### src/rtl/adc_pack_pkg.sv
// Shared helpers for the ADC channel packer: popcount, slot index sizing and mask typedef.
package adc_pack_pkg;

    localparam int MAX_CH     = 8;
    localparam int DEF_NUM_CH = 4;
    localparam int SLOT_IDX_W = $clog2(2 * DEF_NUM_CH);

    typedef logic [MAX_CH-1:0] ch_mask_t;

    function automatic int slot_idx_w(input int num_ch);
        return $clog2(2 * num_ch);
    endfunction

    function automatic logic [3:0] popcount(input ch_mask_t m);
        logic [3:0] c;
        c = 4'd0;
        for (int i = 0; i < MAX_CH; i++) begin
            c = c + {3'd0, m[i]};
        end
        return c;
    endfunction

endpackage

### src/rtl/adc_pack_compact.sv
// Compacts the samples of enabled lanes into the low slots (ascending lane order)
// and reports how many lanes are enabled.
module adc_pack_compact
    import adc_pack_pkg::*;
#(
    parameter int NUM_CH = 4,
    parameter int CH_W   = 16,
    parameter int KW     = $clog2(NUM_CH + 1)
) (
    input  logic [NUM_CH-1:0]      en,
    input  logic [NUM_CH*CH_W-1:0] data,
    output logic [NUM_CH*CH_W-1:0] slots,
    output logic [KW-1:0]          k
);

    ch_mask_t   full_m;
    ch_mask_t   below_m;
    logic [3:0] rank;

    // Each enabled lane lands in the slot equal to the number of enabled lanes below it.
    always_comb begin
        full_m             = '0;
        full_m[NUM_CH-1:0] = en;
        k                  = KW'(popcount(full_m));
        slots              = '0;
        below_m            = '0;
        rank               = 4'd0;
        for (int c = 0; c < NUM_CH; c++) begin
            below_m = '0;
            for (int b = 0; b < c; b++) begin
                below_m[b] = en[b];
            end
            rank = popcount(below_m);
            for (int s = 0; s < NUM_CH; s++) begin
                if (en[c] && (rank == 4'(s))) begin
                    slots[s*CH_W +: CH_W] = data[c*CH_W +: CH_W];
                end else begin
                    slots[s*CH_W +: CH_W] = slots[s*CH_W +: CH_W];
                end
            end
        end
    end

endmodule

### src/rtl/adc_chan_pack.sv
// Packs samples of enabled ADC lanes into dense NUM_CH-slot words for the DMA.
// Optional ADC_PACK_STATUS_EN builds the saturating discarded-partial-word counter.
module adc_chan_pack
    import adc_pack_pkg::*;
#(
    parameter int NUM_CH = 4,
    parameter int CH_W   = 16
) (
    input  logic                   adc_clk,
    input  logic                   adc_rst,
    input  logic [NUM_CH-1:0]      adc_enable,
    input  logic                   adc_valid,
    input  logic [NUM_CH*CH_W-1:0] adc_data,
    output logic                   pack_valid,
    output logic [NUM_CH*CH_W-1:0] pack_data,
    output logic                   pack_sync,
    output logic                   pack_ovf,
    output logic [15:0]            pack_discards
);

    localparam int FW = slot_idx_w(NUM_CH);
    localparam int KW = $clog2(NUM_CH + 1);
    localparam int NS = 2 * NUM_CH;
    localparam int W  = NUM_CH * CH_W;

    logic [NS-1:0][CH_W-1:0] buf_q, buf_d, buf_app_s;
    logic [FW-1:0]           fill_q, fill_d, base_s, total_s;
    logic [NUM_CH-1:0]       mask_q, mask_d;
    logic                    sync_pend_q, sync_pend_d;
    logic                    pack_valid_q, pack_valid_d;
    logic [W-1:0]            pack_data_q, pack_data_d;
    logic                    pack_sync_q, pack_sync_d;
    logic                    pack_ovf_q, pack_ovf_d;
    logic [W-1:0]            comp_s;
    logic [KW-1:0]           k_s;
    logic                    mask_chg_s, emit_s;

    adc_pack_compact #(
        .NUM_CH (NUM_CH),
        .CH_W   (CH_W),
        .KW     (KW)
    ) u_compact (
        .en    (adc_enable),
        .data  (adc_data),
        .slots (comp_s),
        .k     (k_s)
    );

    // Append, emit/shift and mask-change handling.
    always_comb begin
        mask_d     = adc_enable;
        mask_chg_s = (adc_enable != mask_q);
        base_s     = mask_chg_s ? '0 : fill_q;
        total_s    = base_s + FW'(k_s);
        buf_app_s  = buf_q;
        if (adc_valid) begin
            for (int i = 0; i < NS; i++) begin
                for (int j = 0; j < NUM_CH; j++) begin
                    if ((j < int'(k_s)) && ((int'(base_s) + j) == i)) begin
                        buf_app_s[i] = comp_s[j*CH_W +: CH_W];
                    end else begin
                        buf_app_s[i] = buf_app_s[i];
                    end
                end
            end
        end else begin
            buf_app_s = buf_q;
        end

        emit_s = adc_valid && (int'(total_s) >= NUM_CH);
        buf_d  = buf_app_s;
        if (emit_s) begin
            for (int i = 0; i < NUM_CH; i++) begin
                buf_d[i]          = buf_app_s[i+NUM_CH];
                buf_d[i+NUM_CH]   = '0;
            end
            fill_d      = total_s - FW'(NUM_CH);
            pack_data_d = buf_app_s[NUM_CH-1:0];
        end else if (adc_valid) begin
            fill_d      = total_s;
            pack_data_d = pack_data_q;
        end else begin
            fill_d      = base_s;
            pack_data_d = pack_data_q;
        end

        pack_valid_d = emit_s;
        pack_sync_d  = emit_s && (sync_pend_q || mask_chg_s);
        sync_pend_d  = emit_s ? 1'b0 : (sync_pend_q || mask_chg_s);
        // A mask change only counts as a discard when a partial word was pending.
        pack_ovf_d   = mask_chg_s && (fill_q != '0);
    end

    // State and output registers.
    always_ff @(posedge adc_clk) begin
        if (adc_rst) begin
            buf_q        <= '0;
            fill_q       <= '0;
            mask_q       <= '0;
            sync_pend_q  <= 1'b1;
            pack_valid_q <= 1'b0;
            pack_data_q  <= '0;
            pack_sync_q  <= 1'b0;
            pack_ovf_q   <= 1'b0;
        end else begin
            buf_q        <= buf_d;
            fill_q       <= fill_d;
            mask_q       <= mask_d;
            sync_pend_q  <= sync_pend_d;
            pack_valid_q <= pack_valid_d;
            pack_data_q  <= pack_data_d;
            pack_sync_q  <= pack_sync_d;
            pack_ovf_q   <= pack_ovf_d;
        end
    end

    assign pack_valid = pack_valid_q;
    assign pack_data  = pack_data_q;
    assign pack_sync  = pack_sync_q;
    assign pack_ovf   = pack_ovf_q;

`ifdef ADC_PACK_STATUS_EN
    logic [15:0] discards_q, discards_d;

    // Saturating count of discarded partial words.
    always_comb begin
        if (pack_ovf_d && (discards_q != 16'hFFFF)) begin
            discards_d = discards_q + 16'd1;
        end else begin
            discards_d = discards_q;
        end
    end

    // Discard counter register, cleared only by reset.
    always_ff @(posedge adc_clk) begin
        if (adc_rst) begin
            discards_q <= 16'd0;
        end else begin
            discards_q <= discards_d;
        end
    end

    assign pack_discards = discards_q;
`else
    assign pack_discards = 16'd0;
`endif

endmodule
### config.mk
export PLATFORM = ihp-sg13g2
export DESIGN_NAME = adc_chan_pack
export DESIGN_NICKNAME = d
export VERILOG_FILES = /design/src/rtl/adc_pack_pkg.sv /design/src/rtl/adc_pack_compact.sv /design/src/rtl/adc_chan_pack.sv
export SDC_FILE = /design/constraint.sdc
export NUM_CORES = 1
export LEC_CHECK = 0
export BUFFER_PORTS_ARGS = -buffer_cell sg13g2_buf_2
export CORE_ASPECT_RATIO = 0.5
export CORE_UTILIZATION = 30
export CTS_CLUSTER_DIAMETER = 100
export CTS_CLUSTER_SIZE = 5
export DETAILED_ROUTE_END_ITERATION = 10
export PLACE_DENSITY = 0.56
export RECOVER_POWER = 25
export SETUP_SLACK_MARGIN = 0.5
export SLEW_MARGIN = 10
export SYNTH_ARGS = -nofsm -noshare
export SYNTH_HDL_FRONTEND = slang
export SYNTH_SLANG_ARGS = --single-unit
### constraint.sdc
create_clock -name adc_clk -period 1.6 [get_ports adc_clk]
set_input_delay 0.08 -clock adc_clk [delete_from_list [all_inputs] [get_ports adc_clk]]
set_output_delay 0.08 -clock adc_clk [all_outputs]
set_load 0.02 [all_outputs]
==> results.sh, run 1 <==
export IMPL_hold_class="in2reg"
export IMPL_hold_buffers=0
export IMPL_die_h_um=247
export IMPL_pre_cts_slack_ps=-329
export IMPL_port_buffers=137
export IMPL_yosys_area_top_type_share_pct=36.9
export IMPL_seqPwrFrac_pct=42.4
export IMPL_num_fill_cells=5304
export IMPL_gp_congestion=0.522
export IMPL_worst_slew_pin_slew_ps=366
export IMPL_cts_tree="built"
export IMPL_grt_pass1_wl_um=135000
export IMPL_sw_frac_of_total_pct=21.3
export IMPL_antenna_cells=0
export IMPL_fin_nets=2844
export IMPL_synth_seq_cells=203
export IMPL_timing_final_ws_setup_ps=-189
export IMPL_fin_crit_ps=1790
export IMPL_synth_distinct_cells=38
export IMPL_ys_seq_area_share_pct=36.9
export IMPL_clock_skew_ps=8.54
export IMPL_vias_per_cell=6.11
export IMPL_wl_per_cell_um=34.0
export IMPL_hold_viol=0
export IMPL_syn_area_mm2=0.0270
export IMPL_yosysMostFrequentCell="nand2_1"
export IMPL_cp_arrival_ps=1920
export IMPL_rsz0062_at_grt="true"
export IMPL_drt_first_pass_iters=5
export IMPL_numClockSinks=203
export IMPL_finalPower_mw=17.2
export IMPL_drv_slew=0
export IMPL_grt_max_degree=9
export IMPL_ir_worst_vdd_mv=10.3
export IMPL_crit_required_ps=1730
export IMPL_p_sw_mw=3.67
export IMPL_setup_viol=191
export IMPL_route_detailed_drc=0
export IMPL_cts_max_level=3
export IMPL_grt_total_usage_pct=10.5
export IMPL_syn_inst=1956
export IMPL_violations="setup timing"
export IMPL_critPathCaptureType="flop"
export IMPL_ys_warn_count=1
export IMPL_synthTopCellsByCount="254 x nand2_1, 249 x o21ai_1, 214 x nor2_1"
export IMPL_p_per_area_mw_per_mm2=433
export IMPL_cts_root_buffer="buf_16"
export IMPL_start_util_pct=30.6
export IMPL_syn_mean_instance_area_um2=13.8
export IMPL_ant_nets=0
export IMPL_drt_iter0_drc=1104
export IMPL_pwr_share_comb_pct=15.5
export IMPL_synth_ff_type="dfrbpq_1"
export IMPL_outcome="complete, but fails checks"
export IMPL_yosysTopAreaCell="dfrbpq_1"
export IMPL_max_slew_margin_pct=85.4
export IMPL_internal_power_mw=13.6
export IMPL_core_mm2=0.0881
export IMPL_p_leak_nw=3350
export IMPL_power_clock_fraction_pct=42.2
export IMPL_cts_buffers=50
export IMPL_dieArea_mm2=0.113
export IMPL_antenna_found_initial=0
export IMPL_insertion_delay_ps=280
export IMPL_clk_pin_slew_ps=20
export IMPL_wl_um=94500
export IMPL_post_route_period_util_pct=112
export IMPL_place_hpwl_um=76200
export IMPL_synth_area_top_cells="dfrbpq_1 37%, o21ai_1 8.4%, nand2_1 6.8%"
export IMPL_maxCapViolations=0
export IMPL_fmax_ghz=0.559
export IMPL_die_x_um=459
export IMPL_row_count=55
export IMPL_drv_fanout=0
export IMPL_grt_overflow=0
export IMPL_critPathKind="reg2reg"
export IMPL_ios=154
export IMPL_nWellTaps=0
export IMPL_clockBufferDepth=3
export IMPL_crit_path_start_kind="flop"
export IMPL_area_growth_syn_to_layout_pct=47.4
export IMPL_crit_path_max_fanout=7
export IMPL_first_global_vias=17200
export IMPL_num_vias=17000
export IMPL_drive_gt1_share_pct=26.8
[layout by cell type, fill, tap and decap left out, types with 8 or more instances in the layout]
cell and count:
a221oi_1 89, a22oi_1 62, dfrbpq_1 203, mux2_1 61
nand2_1 207, inv_1 30, nor3_2 53, or2_1 16
nand4_1 28, xnor2_1 8, tielo 16, nor2_2 43
and2_1 34, tiehi 203, nand2_2 49, a21o_1 38
buf_1 361, a21oi_2 52, buf_4 46, nand2b_1 19
and3_1 8, nand3_1 68, nor3_1 33, buf_16 92
o21ai_1 249, nor2_1 176, nor2b_1 16, buf_2 238
nand3b_1 20, buf_8 159, a21oi_1 78
[routing by layer]
| metal | routed length, um | vias up | global-route usage [%] |
|---|---|---|---|
| Metal4 | 5090 | 43 | 0.385 |
| Metal3 | 45900 | 673 | 19.0 |
| Metal5 | 955 | - | 0.321 |
| Metal1 | - | 8363 | - |
| Metal2 | 42500 | 7889 | 22.5 |
[cell type report]
| cell class | instances | area, um^2 | share of cell area (%) |
|---|---|---|---|
| repair buffers | 839 | 10800 | 27.1 |
| inverters | 33 | 196 | 0.493 |
| flip-flops and latches | 203 | 9940 | 25.0 |
| clock buffers | 57 | 2590 | 6.50 |
| multi-input cells | 1427 | 14700 | 36.9 |
| tie cells | 219 | 1590 | 4.00 |
| clock inverters | 1 | 7.26 | 0.0182 |
[critical path, stage by stage (launching register included)]
cell	delay, ps
dfrbpq_1	270
buf_1	230
nor2_1	100
a22oi_1	110
o21ai_1	80
buf_1	90
nor3_2	140
buf_8	120
nand2_2	140
buf_8	160
buf_8	100
o21ai_1	100
[path summary, 6_finish.rpt]
| path | from | endpoint | slack (ps) | cells after the start |
|---|---|---|---|---|
| setup / recovery | fill_q[2]$_SDFF_PP0_ | buf_q[44]$_SDFF_PP0_ | -190 | 11 |
| hold / removal | adc_enable[0] | mask_q[0]$_SDFF_PP0_ | 160 | 3 |
| setup reg to reg | fill_q[2]$_SDFF_PP0_ | buf_q[44]$_SDFF_PP0_ | -190 | 11 |
| hold reg to reg | pack_data[61]$_SDFFE_PP0P_ | pack_data[61]$_SDFFE_PP0P_ | 280 | 2 |
[through the flow]
step,utilization (%),setup TNS (ps),hold WS [ps],std cells,instance area (um^2)
final,45.1,-19510,164,2779,39800
after global routing,45.1,-42190,133,2779,39800
after CTS,44.0,-19850,111,2750,38800
after detailed placement,38.8,-46360,284,2629,34200
after global placement,38.8,-39640,281,2627,34200
after floorplan,-,0,272,2173,29900
[logic make-up after synthesis]
logic type,Yosys count,share of synthesized area [%]
muxes,61,4.10
xor gates and xnor gates,10,0.538
and+or+nand+nor,786,24.7
DFF,203,36.9
buffers and inverters,324,11.7
AOI/OAI and AO/OA,570,21.9
other,2,0.0538
[registers in the layout, summed over array words and instances, names as in the netlist]
register and flops:
buf_q 128, fill_q 3, mask_q 4, pack_data 64
pack_ovf 1, pack_sync 1, pack_valid 1, sync_pend_q 1
[power by group through the flow]
stage | logic, mW | clock network, mW | registers (mW)
after floorplan | 1.27 | 0 | 7.35
after global placement | 2.29 | 0 | 7.34
after detailed placement | 2.30 | 0 | 7.34
after CTS | 2.50 | 7.27 | 7.30
after global routing | 2.84 | 7.52 | 7.31
final | 2.66 | 7.26 | 7.30
[what timing repair did]
item,4_1_cts,5_1_grt
setup buffers,63,29
hold endpoints to repair,0,0
pin swaps,112,87
gates resized for setup,185,98
gates cloned,0,0
endpoints found under the setup margin,197,199
Power figures use the tool's default switching activity.
==> inputs of run 2 (changes only) <==
PLACE_DENSITY = 0.55   (was 0.56)
SYNTH_HIERARCHICAL = 1   (was unset)
==> results.sh, run 2 <==
export IMPL_yosysTopAreaCell="dfrbpq_1"
export IMPL_row_count=56
export IMPL_num_vias=19700
export IMPL_wl_per_cell_um=35.1
export IMPL_drv_slew=0
export IMPL_drv_fanout=0
export IMPL_grt_total_usage_pct=11.7
export IMPL_finalPower_mw=17.7
export IMPL_wl_metal3_um=51300
export IMPL_ios=154
export IMPL_synth_ff_type="dfrbpq_1"
export IMPL_crit_path_max_fanout=8
export IMPL_holdPathStages=3
export IMPL_ant_nets=0
export IMPL_tns_ps=-11050
export IMPL_hold_class="in2reg"
export IMPL_syn_mean_instance_area_um2=13.8
export IMPL_port_buffers=137
export IMPL_max_slew_margin_pct=87.1
export IMPL_clockBufferDepth=3
export IMPL_holdWs_ps=51.8
export IMPL_cp_arrival_ps=1910
export IMPL_maxCapViolations=0
export IMPL_core_mm2=0.0910
export IMPL_insertion_delay_ps=280
export IMPL_reg2regPathDepth=13
export IMPL_largest_reg_flops=128
export IMPL_critical_path_max_stage_delay_ps=220
export IMPL_synth_comb_area_leader="compound AO/OA/AOI/OAI gates"
export IMPL_fin_crit_ps=1750
export IMPL_hold_buffers=0
export IMPL_ys_warn_count=4
export IMPL_route_detailed_drc=0
export IMPL_drt_first_pass_iters=5
export IMPL_critPathKind="reg2reg"
export IMPL_hold_viol=0
export IMPL_area_growth_syn_to_layout_pct=56.1
export IMPL_yosys_area_top_type_share_pct=35.8
export IMPL_clock_skew_ps=8.48
export IMPL_regArea_mm2=0.00995
export IMPL_fmax_ghz=0.571
export IMPL_synth_distinct_cells=37
export IMPL_num_fill_cells=5423
export IMPL_numClockSinks=203
export IMPL_p_per_area_mw_per_mm2=407
export IMPL_synth_xor_area_share_pct=0.470
export IMPL_cts_buffers=51
export IMPL_dieArea_mm2=0.117
export IMPL_synth_compound_area_share_pct=30.1
export IMPL_worst_slew_pin_slew_ps=324
export IMPL_multi_input_area_mm2=0.0152
export IMPL_syn_inst=2022
export IMPL_place_hpwl_um=87300
export IMPL_metal2Wirelength_um=46900
export IMPL_cts_tree="built"
export IMPL_grt_max_degree=9
export IMPL_grt_pass1_wl_um=154000
export IMPL_synthTopCellsByCount="314 x o21ai_1, 203 x dfrbpq_1, 200 x a21oi_1"
export IMPL_drt_iter0_drc=1822
export IMPL_top_register="buf_q"
export IMPL_grt_overflow=0
export IMPL_start_util_pct=30.5
export IMPL_critPathSlowestCell="a221oi_1"
export IMPL_die_x_um=466
export IMPL_synth_area_top_cells="dfrbpq_1 36%, o21ai_1 10%, a221oi_1 8.8%"
export IMPL_setup_viol=188
export IMPL_timing_final_ws_setup_ps=-151
export IMPL_die_h_um=250
export IMPL_rsz0062_at_grt="true"
export IMPL_mostFrequentLayoutCells="446 x buf_1, 314 x o21ai_1, 306 x buf_2"
export IMPL_gp_congestion=0.639
export IMPL_outcome="complete, but fails checks"
export IMPL_p_leak_nw=3350
export IMPL_critPathCaptureType="flop"
export IMPL_first_global_vias=19300
export IMPL_fin_nets=3141
export IMPL_antenna_found_initial=0
export IMPL_drive_gt1_share_pct=27.9
export IMPL_yosysMostFrequentCell="o21ai_1"
export IMPL_synthMuxAreaShare_pct=1.83
export IMPL_clk_pin_slew_ps=20
export IMPL_crit_required_ps=1760
export IMPL_wl_um=108000
export IMPL_synth_simple_area_share_pct=19.6
export IMPL_nWellTaps=0
export IMPL_post_route_period_util_pct=109
export IMPL_crit_path_start_kind="flop"
export IMPL_cts_root_buffer="buf_16"
export IMPL_vias_per_cell=6.40
export IMPL_violations="setup timing"
export IMPL_wl_metal4_um=8210
export IMPL_syn_area_mm2=0.0278
export IMPL_antenna_cells=0
export IMPL_path_cells="xnor2_1, buf_1, and4_1, buf_8, buf_16, buf_16, and2_2, buf_1, a221oi_1, a221oi_1, buf_2, or3_1, o21ai_1"
export IMPL_synth_seq_cells=203
export IMPL_cts_max_level=3
export IMPL_layout_commonest_cell="buf_1"
export IMPL_ys_seq_area_share_pct=35.8
export IMPL_ir_worst_vdd_mv=33.2
==> run 2: final timing paths <==
| path | start | to | slack [ps] |
|---|---|---|---|
| min reg2reg | buf_q[83]$_SDFF_PP0_ | buf_q[83]$_SDFF_PP0_ | 300 |
| max reg2reg | mask_q[2]$_SDFF_PP0_ | buf_q[61]$_SDFF_PP0_ | -150 |
| min | adc_enable[3] | mask_q[3]$_SDFF_PP0_ | 50 |
| max | mask_q[2]$_SDFF_PP0_ | buf_q[61]$_SDFF_PP0_ | -150 |
==> run 2: area by class of cell <==
class                      count  share of cell area, %
multi-input combinational   1418                   35.1
timing repair buffer        1043                   30.5
sequential                   203                   22.9
clock buffer                  59                   6.07
tie                          219                   3.66
inverter                     134                   1.75
clock inverter                 1                 0.0125
==> run 2: report_power, final <==
part           total [mW]  switching [mW]  internal (mW)
sequential           7.24          0.0785           7.16
combinational        3.08            1.73           1.34
clock                7.35            2.09           5.25
total                17.7            3.90           13.8
==> run 2: timing repair <==
action                                  CTS  global route
setup buffers                           105            33
cloned                                    0             0
endpoints found under the setup margin  199           199
pin swaps                               230           111
gates resized for setup                 341           112
==> run 2: logic make-up after synthesis <==
family	Yosys count
AOI/OAI and AO/OA	791
and+or+nand+nor	590
buffers and inverters	399
DFF	203
muxes	28
xor gates and xnor gates	9
other	2
==> run 2: routing by layer <==
metal | part of all wire [%] | up-vias | GRT usage [%]
Metal3 | 48 | 1149 | 20.5
Metal4 | 7.6 | 89 | 0.878
Metal5 | 1.4 | - | 0.420
Metal1 | - | 9406 | -
Metal2 | 43 | 9037 | 25.6
==> run 2: critical path, delay by kind of cell, from the launching register on <==
family	cells	cell delay, ps
DFF	1	170
and+or+nand+nor	3	380
buffers and inverters	6	600
AOI/OAI and AO/OA	3	350
xor gates and xnor gates	1	130
==> run 2: per-stage QoR <==
step / util (%) / worst slack [ps] / area, um^2 / std cells
after floorplan: - / -38.1 / 30300 / 2239
after global placement: 39.9 / -522 / 36400 / 2876
after detailed placement: 40.0 / -590 / 36400 / 2879
after CTS: 46.6 / -91.6 / 42500 / 3044
after global routing: 47.7 / -235 / 43400 / 3077
final: 47.7 / -151 / 43400 / 3077
